==> config.mk <==
export PLATFORM = ihp-sg13g2
export DESIGN_NAME = qspi_cmd_sequencer
export DESIGN_NICKNAME = d
export VERILOG_FILES = /design/src/rtl/qspi_cmd_pkg.sv /design/src/rtl/qspi_tx_stage.sv /design/src/rtl/qspi_cmd_sequencer.sv
export SDC_FILE = /design/constraint.sdc
export NUM_CORES = 1
export LEC_CHECK = 0
export BUFFER_PORTS_ARGS = -buffer_cell sg13g2_buf_1
export CORE_MARGIN = 25
export CORE_UTILIZATION = 55
export CTS_CLUSTER_DIAMETER = 150
export DETAILED_ROUTE_END_ITERATION = 16
export PLACE_DENSITY_LB_ADDON = 0.1
export SETUP_SLACK_MARGIN = 0.05
export SYNTH_ARGS = -nofsm -noshare
export SYNTH_HDL_FRONTEND = slang
export SYNTH_SLANG_ARGS = --single-unit
==> constraint.sdc <==
create_clock -name i_clk -period 1.9 [get_ports i_clk]
set_input_delay 0.38 -clock i_clk [delete_from_list [all_inputs] [get_ports i_clk]]
set_output_delay 0.38 -clock i_clk [all_outputs]
set_load 0.02 [all_outputs]
==> src/rtl/qspi_cmd_pkg.sv <==
// qspi_cmd_pkg
//   Shared definitions for the QSPI command sequencer: frame opcodes,
//   the sequencer state encoding and the byte the slave sends when no
//   read data is ready.
package qspi_cmd_pkg;

    localparam logic [7:0] OP_NOP   = 8'h00;
    localparam logic [7:0] OP_WRITE = 8'h01;
    localparam logic [7:0] OP_READ  = 8'h02;

    // Byte the slave shifts out on an underrun; the sequencer never drives it.
    localparam logic [7:0] TX_FILL  = 8'hFF;

    typedef enum logic [2:0] {
        ST_IDLE     = 3'd0,
        ST_ADDR     = 3'd1,
        ST_LEN      = 3'd2,
        ST_WR_DATA  = 3'd3,
        ST_RD_FETCH = 3'd4,
        ST_RD_WAIT  = 3'd5,
        ST_RD_HOLD  = 3'd6,
        ST_DRAIN    = 3'd7
    } state_t;

endpackage

==> src/rtl/qspi_tx_stage.sv <==
// qspi_tx_stage
//   One-entry holding register between the sequencer and the slave's
//   transmit shifter.
//   Ports:
//     i_clk, i_reset     clock, synchronous active-high reset
//     i_load, i_load_data  capture a fetched read byte
//     i_tx_req           slave takes the held byte (consume)
//     i_flush            drop the held byte (frame aborted)
//     o_tx_data          held byte, 0x00 whenever nothing is held
//     o_tx_valid         a byte is held
//     o_tx_underrun      one-cycle pulse: i_tx_req arrived with nothing held
module qspi_tx_stage (
    input  logic       i_clk,
    input  logic       i_reset,
    input  logic       i_load,
    input  logic [7:0] i_load_data,
    input  logic       i_tx_req,
    input  logic       i_flush,
    output logic [7:0] o_tx_data,
    output logic       o_tx_valid,
    output logic       o_tx_underrun
);

    logic [7:0] r_data;
    logic       r_valid;
    logic       r_underrun;

    always_ff @(posedge i_clk) begin
        if (i_reset) begin
            r_data     <= 8'h00;
            r_valid    <= 1'b0;
            r_underrun <= 1'b0;
        end else begin
            r_underrun <= i_tx_req && !r_valid;
            // Flush and consume both empty the stage; data returns to 0x00.
            if (i_flush || (i_tx_req && r_valid)) begin
                r_data  <= 8'h00;
                r_valid <= 1'b0;
            end else if (i_load) begin
                r_data  <= i_load_data;
                r_valid <= 1'b1;
            end
        end
    end

    assign o_tx_data     = r_data;
    assign o_tx_valid    = r_valid;
    assign o_tx_underrun = r_underrun;

endmodule

==> src/rtl/qspi_cmd_sequencer.sv <==
// qspi_cmd_sequencer
//   Parses chip-select framed QSPI byte streams (opcode, address, length,
//   data) and turns them into register write strobes or prefetched register
//   reads handed to the slave's transmit shifter.
//   Ports:
//     i_clk, i_reset        clock, synchronous active-high reset
//     i_cs_active           chip select, high while a frame is open
//     i_rx_valid, i_rx_data received byte strobe and value
//     i_tx_req              slave latches o_tx_data
//     o_tx_data, o_tx_valid read byte offered to the slave
//     o_reg_addr/wdata/we/re register bus; i_reg_rdata valid one cycle after o_reg_re
//     o_frame_done          pulse: frame completed all N transfers
//     o_frame_err           pulse: frame rejected or aborted
//     o_tx_underrun         pulse: i_tx_req with o_tx_valid low
//     o_dbg_state           current sequencer state
//   Handshakes: every strobe (rx_valid, tx_req, reg_we, reg_re and the
//   pulses) is a single-cycle event with no back-pressure; a byte is taken
//   in the cycle its strobe is high.
module qspi_cmd_sequencer
    import qspi_cmd_pkg::*;
#(
    parameter int ADDR_W    = 8,
    parameter int BURST_MAX = 16
) (
    input  logic              i_clk,
    input  logic              i_reset,
    input  logic              i_cs_active,
    input  logic              i_rx_valid,
    input  logic [7:0]        i_rx_data,
    input  logic              i_tx_req,
    output logic [7:0]        o_tx_data,
    output logic              o_tx_valid,
    output logic [ADDR_W-1:0] o_reg_addr,
    output logic [7:0]        o_reg_wdata,
    output logic              o_reg_we,
    output logic              o_reg_re,
    input  logic [7:0]        i_reg_rdata,
    output logic              o_frame_done,
    output logic              o_frame_err,
    output logic              o_tx_underrun,
    output logic [2:0]        o_dbg_state
);

    localparam int         CNT_W   = $clog2(BURST_MAX + 1);
    localparam logic [7:0] LEN_MAX = 8'(BURST_MAX);

    state_t            r_state;
    logic              r_is_read;
    logic [ADDR_W-1:0] r_addr;
    logic [CNT_W-1:0]  r_count;
    logic [ADDR_W-1:0] r_reg_addr;
    logic [7:0]        r_reg_wdata;
    logic              r_reg_we;
    logic              r_reg_re;
    logic              r_frame_done;
    logic              r_frame_err;

    logic w_len_bad;
    logic w_tx_load;
    logic w_tx_flush;
    logic w_consume;

    assign w_len_bad  = (i_rx_data == 8'h00) || (i_rx_data > LEN_MAX);
    // Read data arrives in RD_WAIT, one cycle after the RD_FETCH strobe.
    assign w_tx_load  = (r_state == ST_RD_WAIT) && i_cs_active;
    assign w_tx_flush = !i_cs_active;
    assign w_consume  = (r_state == ST_RD_HOLD) && i_cs_active && i_tx_req && o_tx_valid;

    always_ff @(posedge i_clk) begin
        if (i_reset) begin
            r_state      <= ST_IDLE;
            r_is_read    <= 1'b0;
            r_addr       <= '0;
            r_count      <= '0;
            r_reg_addr   <= '0;
            r_reg_wdata  <= 8'h00;
            r_reg_we     <= 1'b0;
            r_reg_re     <= 1'b0;
            r_frame_done <= 1'b0;
            r_frame_err  <= 1'b0;
        end else begin
            r_reg_we     <= 1'b0;
            r_reg_re     <= 1'b0;
            r_frame_done <= 1'b0;
            r_frame_err  <= 1'b0;
            // Chip-select release beats any byte arriving in the same cycle.
            if (!i_cs_active) begin
                if (r_state != ST_IDLE && r_state != ST_DRAIN)
                    r_frame_err <= 1'b1;
                r_state <= ST_IDLE;
            end else begin
                case (r_state)
                    ST_IDLE: if (i_rx_valid) begin
                        if (i_rx_data == OP_WRITE || i_rx_data == OP_READ) begin
                            r_is_read <= (i_rx_data == OP_READ);
                            r_state   <= ST_ADDR;
                        end else begin
                            r_frame_err <= (i_rx_data != OP_NOP);
                            r_state     <= ST_DRAIN;
                        end
                    end
                    ST_ADDR: if (i_rx_valid) begin
                        r_addr  <= ADDR_W'(i_rx_data);
                        r_state <= ST_LEN;
                    end
                    ST_LEN: if (i_rx_valid) begin
                        if (w_len_bad) begin
                            r_frame_err <= 1'b1;
                            r_state     <= ST_DRAIN;
                        end else begin
                            r_count <= CNT_W'(i_rx_data);
                            if (r_is_read) begin
                                // Strobe is registered so it is high while in RD_FETCH.
                                r_reg_re   <= 1'b1;
                                r_reg_addr <= r_addr;
                                r_state    <= ST_RD_FETCH;
                            end else begin
                                r_state <= ST_WR_DATA;
                            end
                        end
                    end
                    ST_WR_DATA: if (i_rx_valid) begin
                        r_reg_we    <= 1'b1;
                        r_reg_wdata <= i_rx_data;
                        r_reg_addr  <= r_addr;
                        r_addr      <= r_addr + ADDR_W'(1);
                        r_count     <= r_count - CNT_W'(1);
                        if (r_count == CNT_W'(1)) begin
                            r_frame_done <= 1'b1;
                            r_state      <= ST_DRAIN;
                        end
                    end
                    ST_RD_FETCH: r_state <= ST_RD_WAIT;
                    ST_RD_WAIT:  r_state <= ST_RD_HOLD;
                    ST_RD_HOLD: if (w_consume) begin
                        r_addr  <= r_addr + ADDR_W'(1);
                        r_count <= r_count - CNT_W'(1);
                        if (r_count == CNT_W'(1)) begin
                            r_frame_done <= 1'b1;
                            r_state      <= ST_DRAIN;
                        end else begin
                            r_reg_re   <= 1'b1;
                            r_reg_addr <= r_addr + ADDR_W'(1);
                            r_state    <= ST_RD_FETCH;
                        end
                    end
                    ST_DRAIN: r_state <= ST_DRAIN;
                    default:  r_state <= ST_IDLE;
                endcase
            end
        end
    end

    qspi_tx_stage u_tx_stage (
        .i_clk         (i_clk),
        .i_reset       (i_reset),
        .i_load        (w_tx_load),
        .i_load_data   (i_reg_rdata),
        .i_tx_req      (i_tx_req),
        .i_flush       (w_tx_flush),
        .o_tx_data     (o_tx_data),
        .o_tx_valid    (o_tx_valid),
        .o_tx_underrun (o_tx_underrun)
    );

    assign o_reg_addr   = r_reg_addr;
    assign o_reg_wdata  = r_reg_wdata;
    assign o_reg_we     = r_reg_we;
    assign o_reg_re     = r_reg_re;
    assign o_frame_done = r_frame_done;
    assign o_frame_err  = r_frame_err;
    assign o_dbg_state  = r_state;

endmodule

==> impl_metrics.toml, run 1 <==
[worst_setup_path]
crit_top_cell = "buf_1"
critPathTopFamily = "buffers and inverters"
arrival_ns = 1.48
path_cells = "buf_1, nor2b_1, o21ai_1, buf_1, buf_1, nor4_1, o21ai_1, a21oi_1"
cp.required_ns = 2.00
worst-path-buf-inv = 3
timing.rr.end = "r_addr[7]"
crit_cells = 8
worstSetupStartpointType = "flop"
reg2reg_depth = 8
crit_slowest_cell = "dfrbpq_1"
crit_fanout = 8
startpoint = "o_dbg_state[0]"
crit_path_max_incr_delay_ns = 0.22
r2r-start = "o_dbg_state[0]"
end_kind = "flop"
crit_type = "reg -> reg"
ff2ff_setup_slack_ns = 0.52

[detailed_routing]
routed-wl-metal4_um = 460
vias_per_cell = 5.88
wl_metal3_um = 4710
drc = 0
vias = 2752
ant_nets = 0
dr.pass1.iters = 4
routed_wl_um = 10400
drtIter0Drc = 167
wirelength_metal2_um = 5170
routed.top_layer = "Metal5"
wire_per_inst_um = 22.3

[placed_design]
gpl.final_weighted_congestion = 0.488
placement.io_buffers = 53
dp_hpwl_um = 8450
place_ws_ns = 0.289

[pwr]
leakage_nw = 211
p_int_mw = 1.59
power.density_nw_per_um2 = 317
peakVddDrop_v = 0.00348
power_mw = 1.91
p_sw_frac = 0.172
p_clk_frac = 0.204
combinationalPowerShare = 0.085
p_switching_mw = 0.328
power_frac_seq = 0.711

[layout]
layout_commonest_cell = "buf_1"
drive_gt1_frac = 0.0491
area_growth_pct = 14.8
fin_nets = 490
antenna_cells = 0
utilization = 0.659
layout_common_cells = "83 x buf_1, 49 x nand2_1, 47 x dfrbpq_1, 47 x tiehi, 42 x a21oi_1"
nFillCells = 507

[clock_network]
hold_buffers = 0
clock_path_buffers = 2
cts-resized-gates = 0
cts_tree = "built"
cts_root_buffer = "buf_4"
cts.clk_slew.worst_paths_ns = 0.05
h-tree-depth = 3
cts_setup_buffers = 0
cts_inserted_buffers = 9
cts.sinks = 47
clk_latency_ns = 0.23

[floorplanning]
dieArea_um2 = 21800
taps = 0
fp.dieW_um = 148
dieHeight_um = 148
core_um2 = 9160
row_count = 25
io_pins = 54
initial_core_util = 0.574

[run]
max_cap_violations = 0

[grt]
grt_pass1_wl_um = 17000
grt_usage = 0.0687
overflow = 0
grt_max_degree = 9
grt_pass1_vias = 2819
antenna_found_initial = 0

[min_path]
min_to = "o_reg_addr[5]"
worstHoldStart = "o_reg_addr[5]"
min_path_type = "reg -> reg"
hold_depth = 2

[synth]
synth.avg_cell_area_um2 = 14.8
ys_types = 35
synth_area_um2 = 5260
synth_ff_type = "dfrbpq_1"
yosysWarnings = 1
synth-seq-cells = 47
syn_inst = 355
synth_seq_area_share = 0.438

[sta]
finalCriticalPeriod_ns = 1.38
rsz0062_at_grt = "no"
fmax_mhz = 725
skew_ns = 0.00587
period_share = 0.726
final_hold_viol_count = 0
fin_ws_ns = 0.520
tightest_slew_ns = 0.382
setup-violations-final = 0
finalSetupTns_ns = 0
drv_fanout = 0
max_slew_margin = 0.848
slew_violations = 0

[outcome]
status = "completed"
==> cell families after synthesis <==
group / synth area share
AO/OA/AOI/OAI: 0.140
AND/OR/NAND/NOR: 0.302
buffers and inverters: 0.0690
XOR/XNOR: 0.0276
flip-flops: 0.438
other: 0.00138
multiplexers: 0.0217
==> sequential cells by signal, summed over array words and instances, names as in the netlist <==
register	cells
o_reg_addr	8
u_tx_stage.o_tx_underrun	1
r_addr	8
r_is_read	1
o_frame_done	1
o_dbg_state	3
o_frame_err	1
u_tx_stage.o_tx_data	8
o_reg_wdata	8
u_tx_stage.o_tx_valid	1
r_count	5
o_reg_we	1
o_reg_re	1
==> power groups by stage <==
| stage | Sequential (mW) | Combinational (mW) | Clock, mW |
|---|---|---|---|
| finish | 1.36 | 0.162 | 0.390 |
| global route | 1.36 | 0.182 | 0.445 |
| CTS | 1.36 | 0.161 | 0.406 |
| detailed placement | 1.38 | 0.160 | 0 |
| global placement | 1.38 | 0.157 | 0 |
| floorplan | 1.38 | 0.116 | 0 |
==> per-layer routing <==
layer	GRT usage	vias up
Metal1	-	1450
Metal2	0.171	1203
Metal3	0.110	93
Metal4	0.00106	6
Metal5	0	-
==> Yosys cell counts (all sizes together) (2+ instances only) <==
cell type	number	area share
xor2	5	0.014
nor2b	12	0.022
and4	5	0.014
and2	13	0.022
a21o	2	0.0052
mux2	6	0.022
nand4	11	0.023
nor2	23	0.032
buf	28	0.059
nand3b	2	0.0048
or2	2	0.0034
and3	3	0.0072
nand2b	7	0.012
nand3	8	0.014
o21ai	24	0.041
nor3	35	0.062
a21oi	45	0.081
nor4	8	0.019
xnor2	5	0.014
a221oi	4	0.011
nand2	49	0.068
dfrbpq	47	0.44
inv	9	0.0097
==> tightest hold or removal path, cell delays in order (launching register included) <==
cell	delay, ns
dfrbpq_1	0.18
a21oi_1	0.04
nor3_1	0.04
==> worst max path at each step <==
stage | slack [ns] | end
2_1_floorplan | 0.64 | r_count[4]
3_3_place_gp | 0.37 | o_reg_addr[6]
3_5_place_dp | 0.29 | o_reg_addr[4]
4_1_cts | 0.52 | o_reg_addr[4]
5_1_grt | 0.34 | r_addr[7]
6_report | 0.52 | r_addr[7]
==> through the flow <==
step                hold slack [ns]  std cells  cell area (µm²)
global placement              0.277        458             5900
CTS                           0.297        468             6040
finish                        0.295        468             6040
detailed placement            0.286        458             5900
global route                  0.280        468             6040
floorplan                     0.282        401             5590
==> layout make-up <==
cell class                      instances  area, µm²  share of cell area
Tie cell                               47        341              0.0565
Multi-Input combinational cell        270       2590               0.428
Inverter                                9       50.8             0.00841
Timing Repair Buffer                   85        621               0.103
Sequential cell                        47       2300               0.381
Clock buffer                            9        131              0.0216
Clock inverter                          1       5.44            0.000901
Power figures use the tool's default switching activity.
==> run 2: changes to the inputs <==
clock period = 1.36 ns   (was 1.9 ns; I/O delays follow)
==> impl_metrics.toml, run 2 (synthesis results as in run 1) <==
[grt]
grt_pass1_vias = 2824
antenna_found_initial = 0
overflow = 0
grt_pass1_wl_um = 17300
grt_max_degree = 9
grt_usage = 0.0692

[clock_network]
h-tree-depth = 3
hold_buffers = 0
cts.sinks = 47
cts_inserted_buffers = 9
cts_tree = "built"
clock_path_buffers = 2
cts.clk_slew.worst_paths_ns = 0.05
cts_root_buffer = "buf_4"
clk_latency_ns = 0.23

[worst_setup_path]
crit_path_max_incr_delay_ns = 0.30
critPathTopFamily = "simple AND/OR/NAND/NOR gates"
r2r-start = "o_dbg_state[2]"
cp.required_ns = 1.46
timing.rr.end = "o_reg_addr[4]"
crit_cells = 6
worstSetupStartpointType = "flop"
endpoint = "o_reg_addr[4]"
crit_top_cell = "or2_1"
reg2reg_depth = 6
crit_slowest_cell = "and4_1"
crit_fanout = 8
startpoint = "o_dbg_state[2]"
crit_type = "reg -> reg"
end_kind = "flop"
worst-path-buf-inv = 1
ff2ff_setup_slack_ns = 0.16
arrival_ns = 1.30
path_cells = "buf_2, or2_1, or2_1, and4_1, a21oi_1, nor3_1"

[detailed_routing]
vias = 2797
drc = 0
wirelength_metal2_um = 5240
dr.pass1.iters = 4
wl_metal3_um = 4810
drtIter0Drc = 239
routed-wl-metal4_um = 400
wire_per_inst_um = 21.9
ant_nets = 0
vias_per_cell = 5.83
routed_wl_um = 10500

[sta]
slew_violations = 0
final_hold_viol_count = 0
drv_fanout = 0
tightest_slew_ns = 0.275
setup-violations-final = 0
rsz0062_at_grt = "yes"
fin_ws_ns = 0.157
fmax_mhz = 831
finalSetupTns_ns = 0
finalCriticalPeriod_ns = 1.20
skew_ns = 0.00603
period_share = 0.884
max_slew_margin = 0.890

[layout]
fin_nets = 502
multiInputGateArea_um2 = 2590
layout_common_cells = "88 x buf_1, 49 x nand2_1, 47 x tiehi"
antenna_cells = 0
instances_no_fill = 480
area_growth_pct = 17.5
nFillCells = 495
regArea_um2 = 2300
layout_commonest_cell = "buf_1"
drive_gt1_frac = 0.0667

[min_path]
worstHoldStart = "i_reg_rdata[6]"
min_path_type = "in -> reg"

[floorplanning]
taps = 0
row_count = 25
dieHeight_um = 148
io_pins = 54
core_um2 = 9160
dieArea_um2 = 21800
fp.dieW_um = 148
initial_core_util = 0.574

[pwr]
p_int_mw = 2.23
power_frac_seq = 0.710
p_sw_frac = 0.170
leakage_nw = 204
peakVddDrop_v = 0.00466
p_clk_frac = 0.201
power.density_nw_per_um2 = 434
combinationalPowerShare = 0.089
p_switching_mw = 0.456

[outcome]
status = "completed"

[placed_design]
placement.io_buffers = 53
dp.cells = 468
gpl.final_weighted_congestion = 0.485
place_ws_ns = 0.0270
dp_hpwl_um = 8540

[run]
max_cap_violations = 0
run 2: layout make-up:
type | count | share of cell area
multi-input combinational | 270 | 0.419
sequential | 47 | 0.373
timing repair buffer | 97 | 0.123
tie | 47 | 0.0552
clock buffer | 9 | 0.0211
inverter | 9 | 0.00822
clock inverter | 1 | 0.000881
run 2: layer usage:
| metal | vias to the layer above | global-route usage | share of wire |
|---|---|---|---|
| Metal1 | 1472 | - | - |
| Metal2 | 1255 | 0.172 | 0.50 |
| Metal3 | 65 | 0.110 | 0.46 |
| Metal4 | 5 | 0.00127 | 0.038 |
| Metal5 | - | 0 | 0.0049 |
run 2: worst register-to-register path, stage delays in order, from the launching register on:
cell and delay, ns:
dfrbpq_2 0.23, buf_2 0.14, or2_1 0.10, or2_1 0.08, and4_1 0.30, a21oi_1 0.11
nor3_1 0.10
run 2: worst min path at each step:
stage | end | slack [ns] | depth (start not counted)
after global placement | o_reg_addr[7] | 0.28 | 2
after floorplan | r_count[4] | 0.28 | 2
after detailed placement | o_reg_addr[2] | 0.28 | 2
final | u_tx_stage.o_tx_data[6] | 0.20 | 3
after CTS | u_tx_stage.o_tx_data[5] | 0.19 | 3
after global routing | u_tx_stage.o_tx_data[5] | 0.18 | 3
run 2: power by group through the flow:
stage	Clock [mW]	Sequential, mW	Combinational, mW
floorplan	0	1.93	0.162
global placement	0	1.93	0.230
detailed placement	0	1.93	0.233
CTS	0.566	1.90	0.234
global route	0.624	1.90	0.267
finish	0.539	1.90	0.238
run 2: per-stage QoR:
| step | util | hold WS [ns] | instance area (µm²) | total power, mW |
|---|---|---|---|---|
| floorplan | - | 0.282 | 5590 | 2.09 |
| global placement | 0.657 | 0.276 | 6020 | 2.16 |
| detailed placement | 0.657 | 0.283 | 6020 | 2.16 |
| CTS | 0.672 | 0.190 | 6160 | 2.70 |
| global route | 0.675 | 0.178 | 6180 | 2.79 |
| finish | 0.675 | 0.202 | 6180 | 2.68 |
run 2: repair_timing:
item / in CTS / in global routing
hold endpoints to repair: 0 / 0
resized for setup: 0 / 4
setup buffers: 0 / 2
endpoints found under the setup margin: 0 / 16
==> run 3: changes to the inputs <==
CORE_UTILIZATION = 50   (was 55)
CTS_BUF_LIST = sg13g2_buf_4 sg13g2_buf_8   (was default)
CTS_CLUSTER_DIAMETER = default   (was 150)
==> impl_metrics.toml, run 3 (synthesis results as in run 1) <==
[grt]
grt_pass1_wl_um = 17300
antenna_found_initial = 0
grt_pass1_vias = 2908
grt_max_degree = 9
grt_usage = 0.0632
overflow = 0

[sta]
rsz0062_at_grt = "no"
setup-violations-final = 0
period_share = 0.888
finalCriticalPeriod_ns = 1.21
drv_fanout = 0
skew_ns = 0.00496
final_hold_viol_count = 0
tightest_slew_ns = 0.273
fmax_mhz = 828
max_slew_margin = 0.891
slew_violations = 0
fin_ws_ns = 0.152

[worst_setup_path]
arrival_ns = 1.32
worst-path-buf-inv = 4
worstSetupStartpointType = "flop"
end_kind = "flop"
path_cells = "buf_2, buf_1, buf_1, nand4_1, buf_2, nand2_1, a21oi_1"
crit_fanout = 8
crit_type = "reg -> reg"
crit_path_max_incr_delay_ns = 0.21
crit_slowest_cell = "dfrbpq_1"
cp.required_ns = 1.47
ff2ff_setup_slack_ns = 0.15
critPathTopFamily = "buffers and inverters"

[clock_network]
cts_tree = "built"
clock_path_buffers = 2
cts_root_buffer = "buf_4"
clk_latency_ns = 0.23
h-tree-depth = 3
cts.sinks = 47
hold_buffers = 0
cts_inserted_buffers = 9
cts.clk_slew.worst_paths_ns = 0.05

[detailed_routing]
routed-wl-metal4_um = 264
vias = 2728
wl_metal3_um = 4690
wirelength_metal2_um = 5500
routed_wl_um = 10500
drtIter0Drc = 248
dr.pass1.iters = 4
vias_per_cell = 5.67
drc = 0
ant_nets = 0
wire_per_inst_um = 21.7

[floorplanning]
dieArea_um2 = 23300
core_um2 = 10000
taps = 0
fp.dieW_um = 153
initial_core_util = 0.526
row_count = 26
io_pins = 54
dieHeight_um = 153

[pwr]
power_mw = 2.68
leakage_nw = 255
peakVddDrop_v = 0.00462
power.density_nw_per_um2 = 435

[placed_design]
place_ws_ns = -0.00325
placement.io_buffers = 53
gpl.final_weighted_congestion = 0.499
dp_hpwl_um = 8390

[layout]
fin_nets = 503
area_growth_pct = 17.0
drive_gt1_frac = 0.0728
layout_common_cells = "87 x buf_1, 48 x nand2_1, 47 x tiehi"
layout_commonest_cell = "buf_1"
utilization = 0.616
antenna_cells = 0

[run]
max_cap_violations = 0

[min_path]
min_path_type = "in -> reg"

[outcome]
status = "completed"
-- run 3: cell types whose count changed in the layout (fill, tap and decap cells not counted) --
cell / change
nand2_1: -1
buf_1: -1
buf_2: +6
nand2_2: +1
buf_4: -2
buf_8: -2
-- run 3: power breakdown --
part,switching [mW],internal (mW),total [mW]
Combinational,0.151,0.0866,0.238
Sequential,0.0116,1.89,1.90
Clock,0.290,0.245,0.536
Total,0.453,2.22,2.68
-- run 3: layout make-up --
cell class,instances,area (µm²)
Multi-Input combinational cell,270,2590
Clock inverter,1,5.44
Timing Repair Buffer,98,731
Sequential cell,47,2300
Fill cell,576,3840
Inverter,9,50.8
Tie cell,47,341
Clock buffer,9,131
-- run 3: final timing paths --
path	startpoint	to	depth (start not counted)
worst max register to register	o_dbg_state[2]	u_tx_stage.o_tx_data[7]	7
worst max-delay path	o_dbg_state[2]	u_tx_stage.o_tx_data[7]	7
worst min-delay path	i_reg_rdata[5]	u_tx_stage.o_tx_data[5]	3
worst min register to register	o_reg_addr[2]	o_reg_addr[2]	2
-- run 3: layer usage --
metal | part of all wire | GRT usage
Metal3 | 0.45 | 0.102
Metal5 | 0 | 0
Metal4 | 0.025 | 0
Metal2 | 0.53 | 0.156
-- run 3: worst register-to-register path: cells and delay by family (launching register included) --
kind                   cells  stage delay [ns]
AO/OA/AOI/OAI              1             0.07
buffers and inverters      4             0.57
flip-flops                 1             0.21
AND/OR/NAND/NOR            2             0.24
-- run 3: metrics by stage --
stage	hold WS (ns)	setup TNS, ns	std cells	cell area (µm²)
after floorplan	0.282	0	401	5590
after global placement	0.276	0	467	5970
after detailed placement	0.279	-0.00325	467	5970
after CTS	0.191	0	477	6110
after global routing	0.182	0	481	6160
final	0.202	0	481	6160
-- run 3: repair_timing --
item                       in CTS  in global routing
setup buffers                   0                  4
setup endpoints to repair       0                 36
resized for setup               0                 11
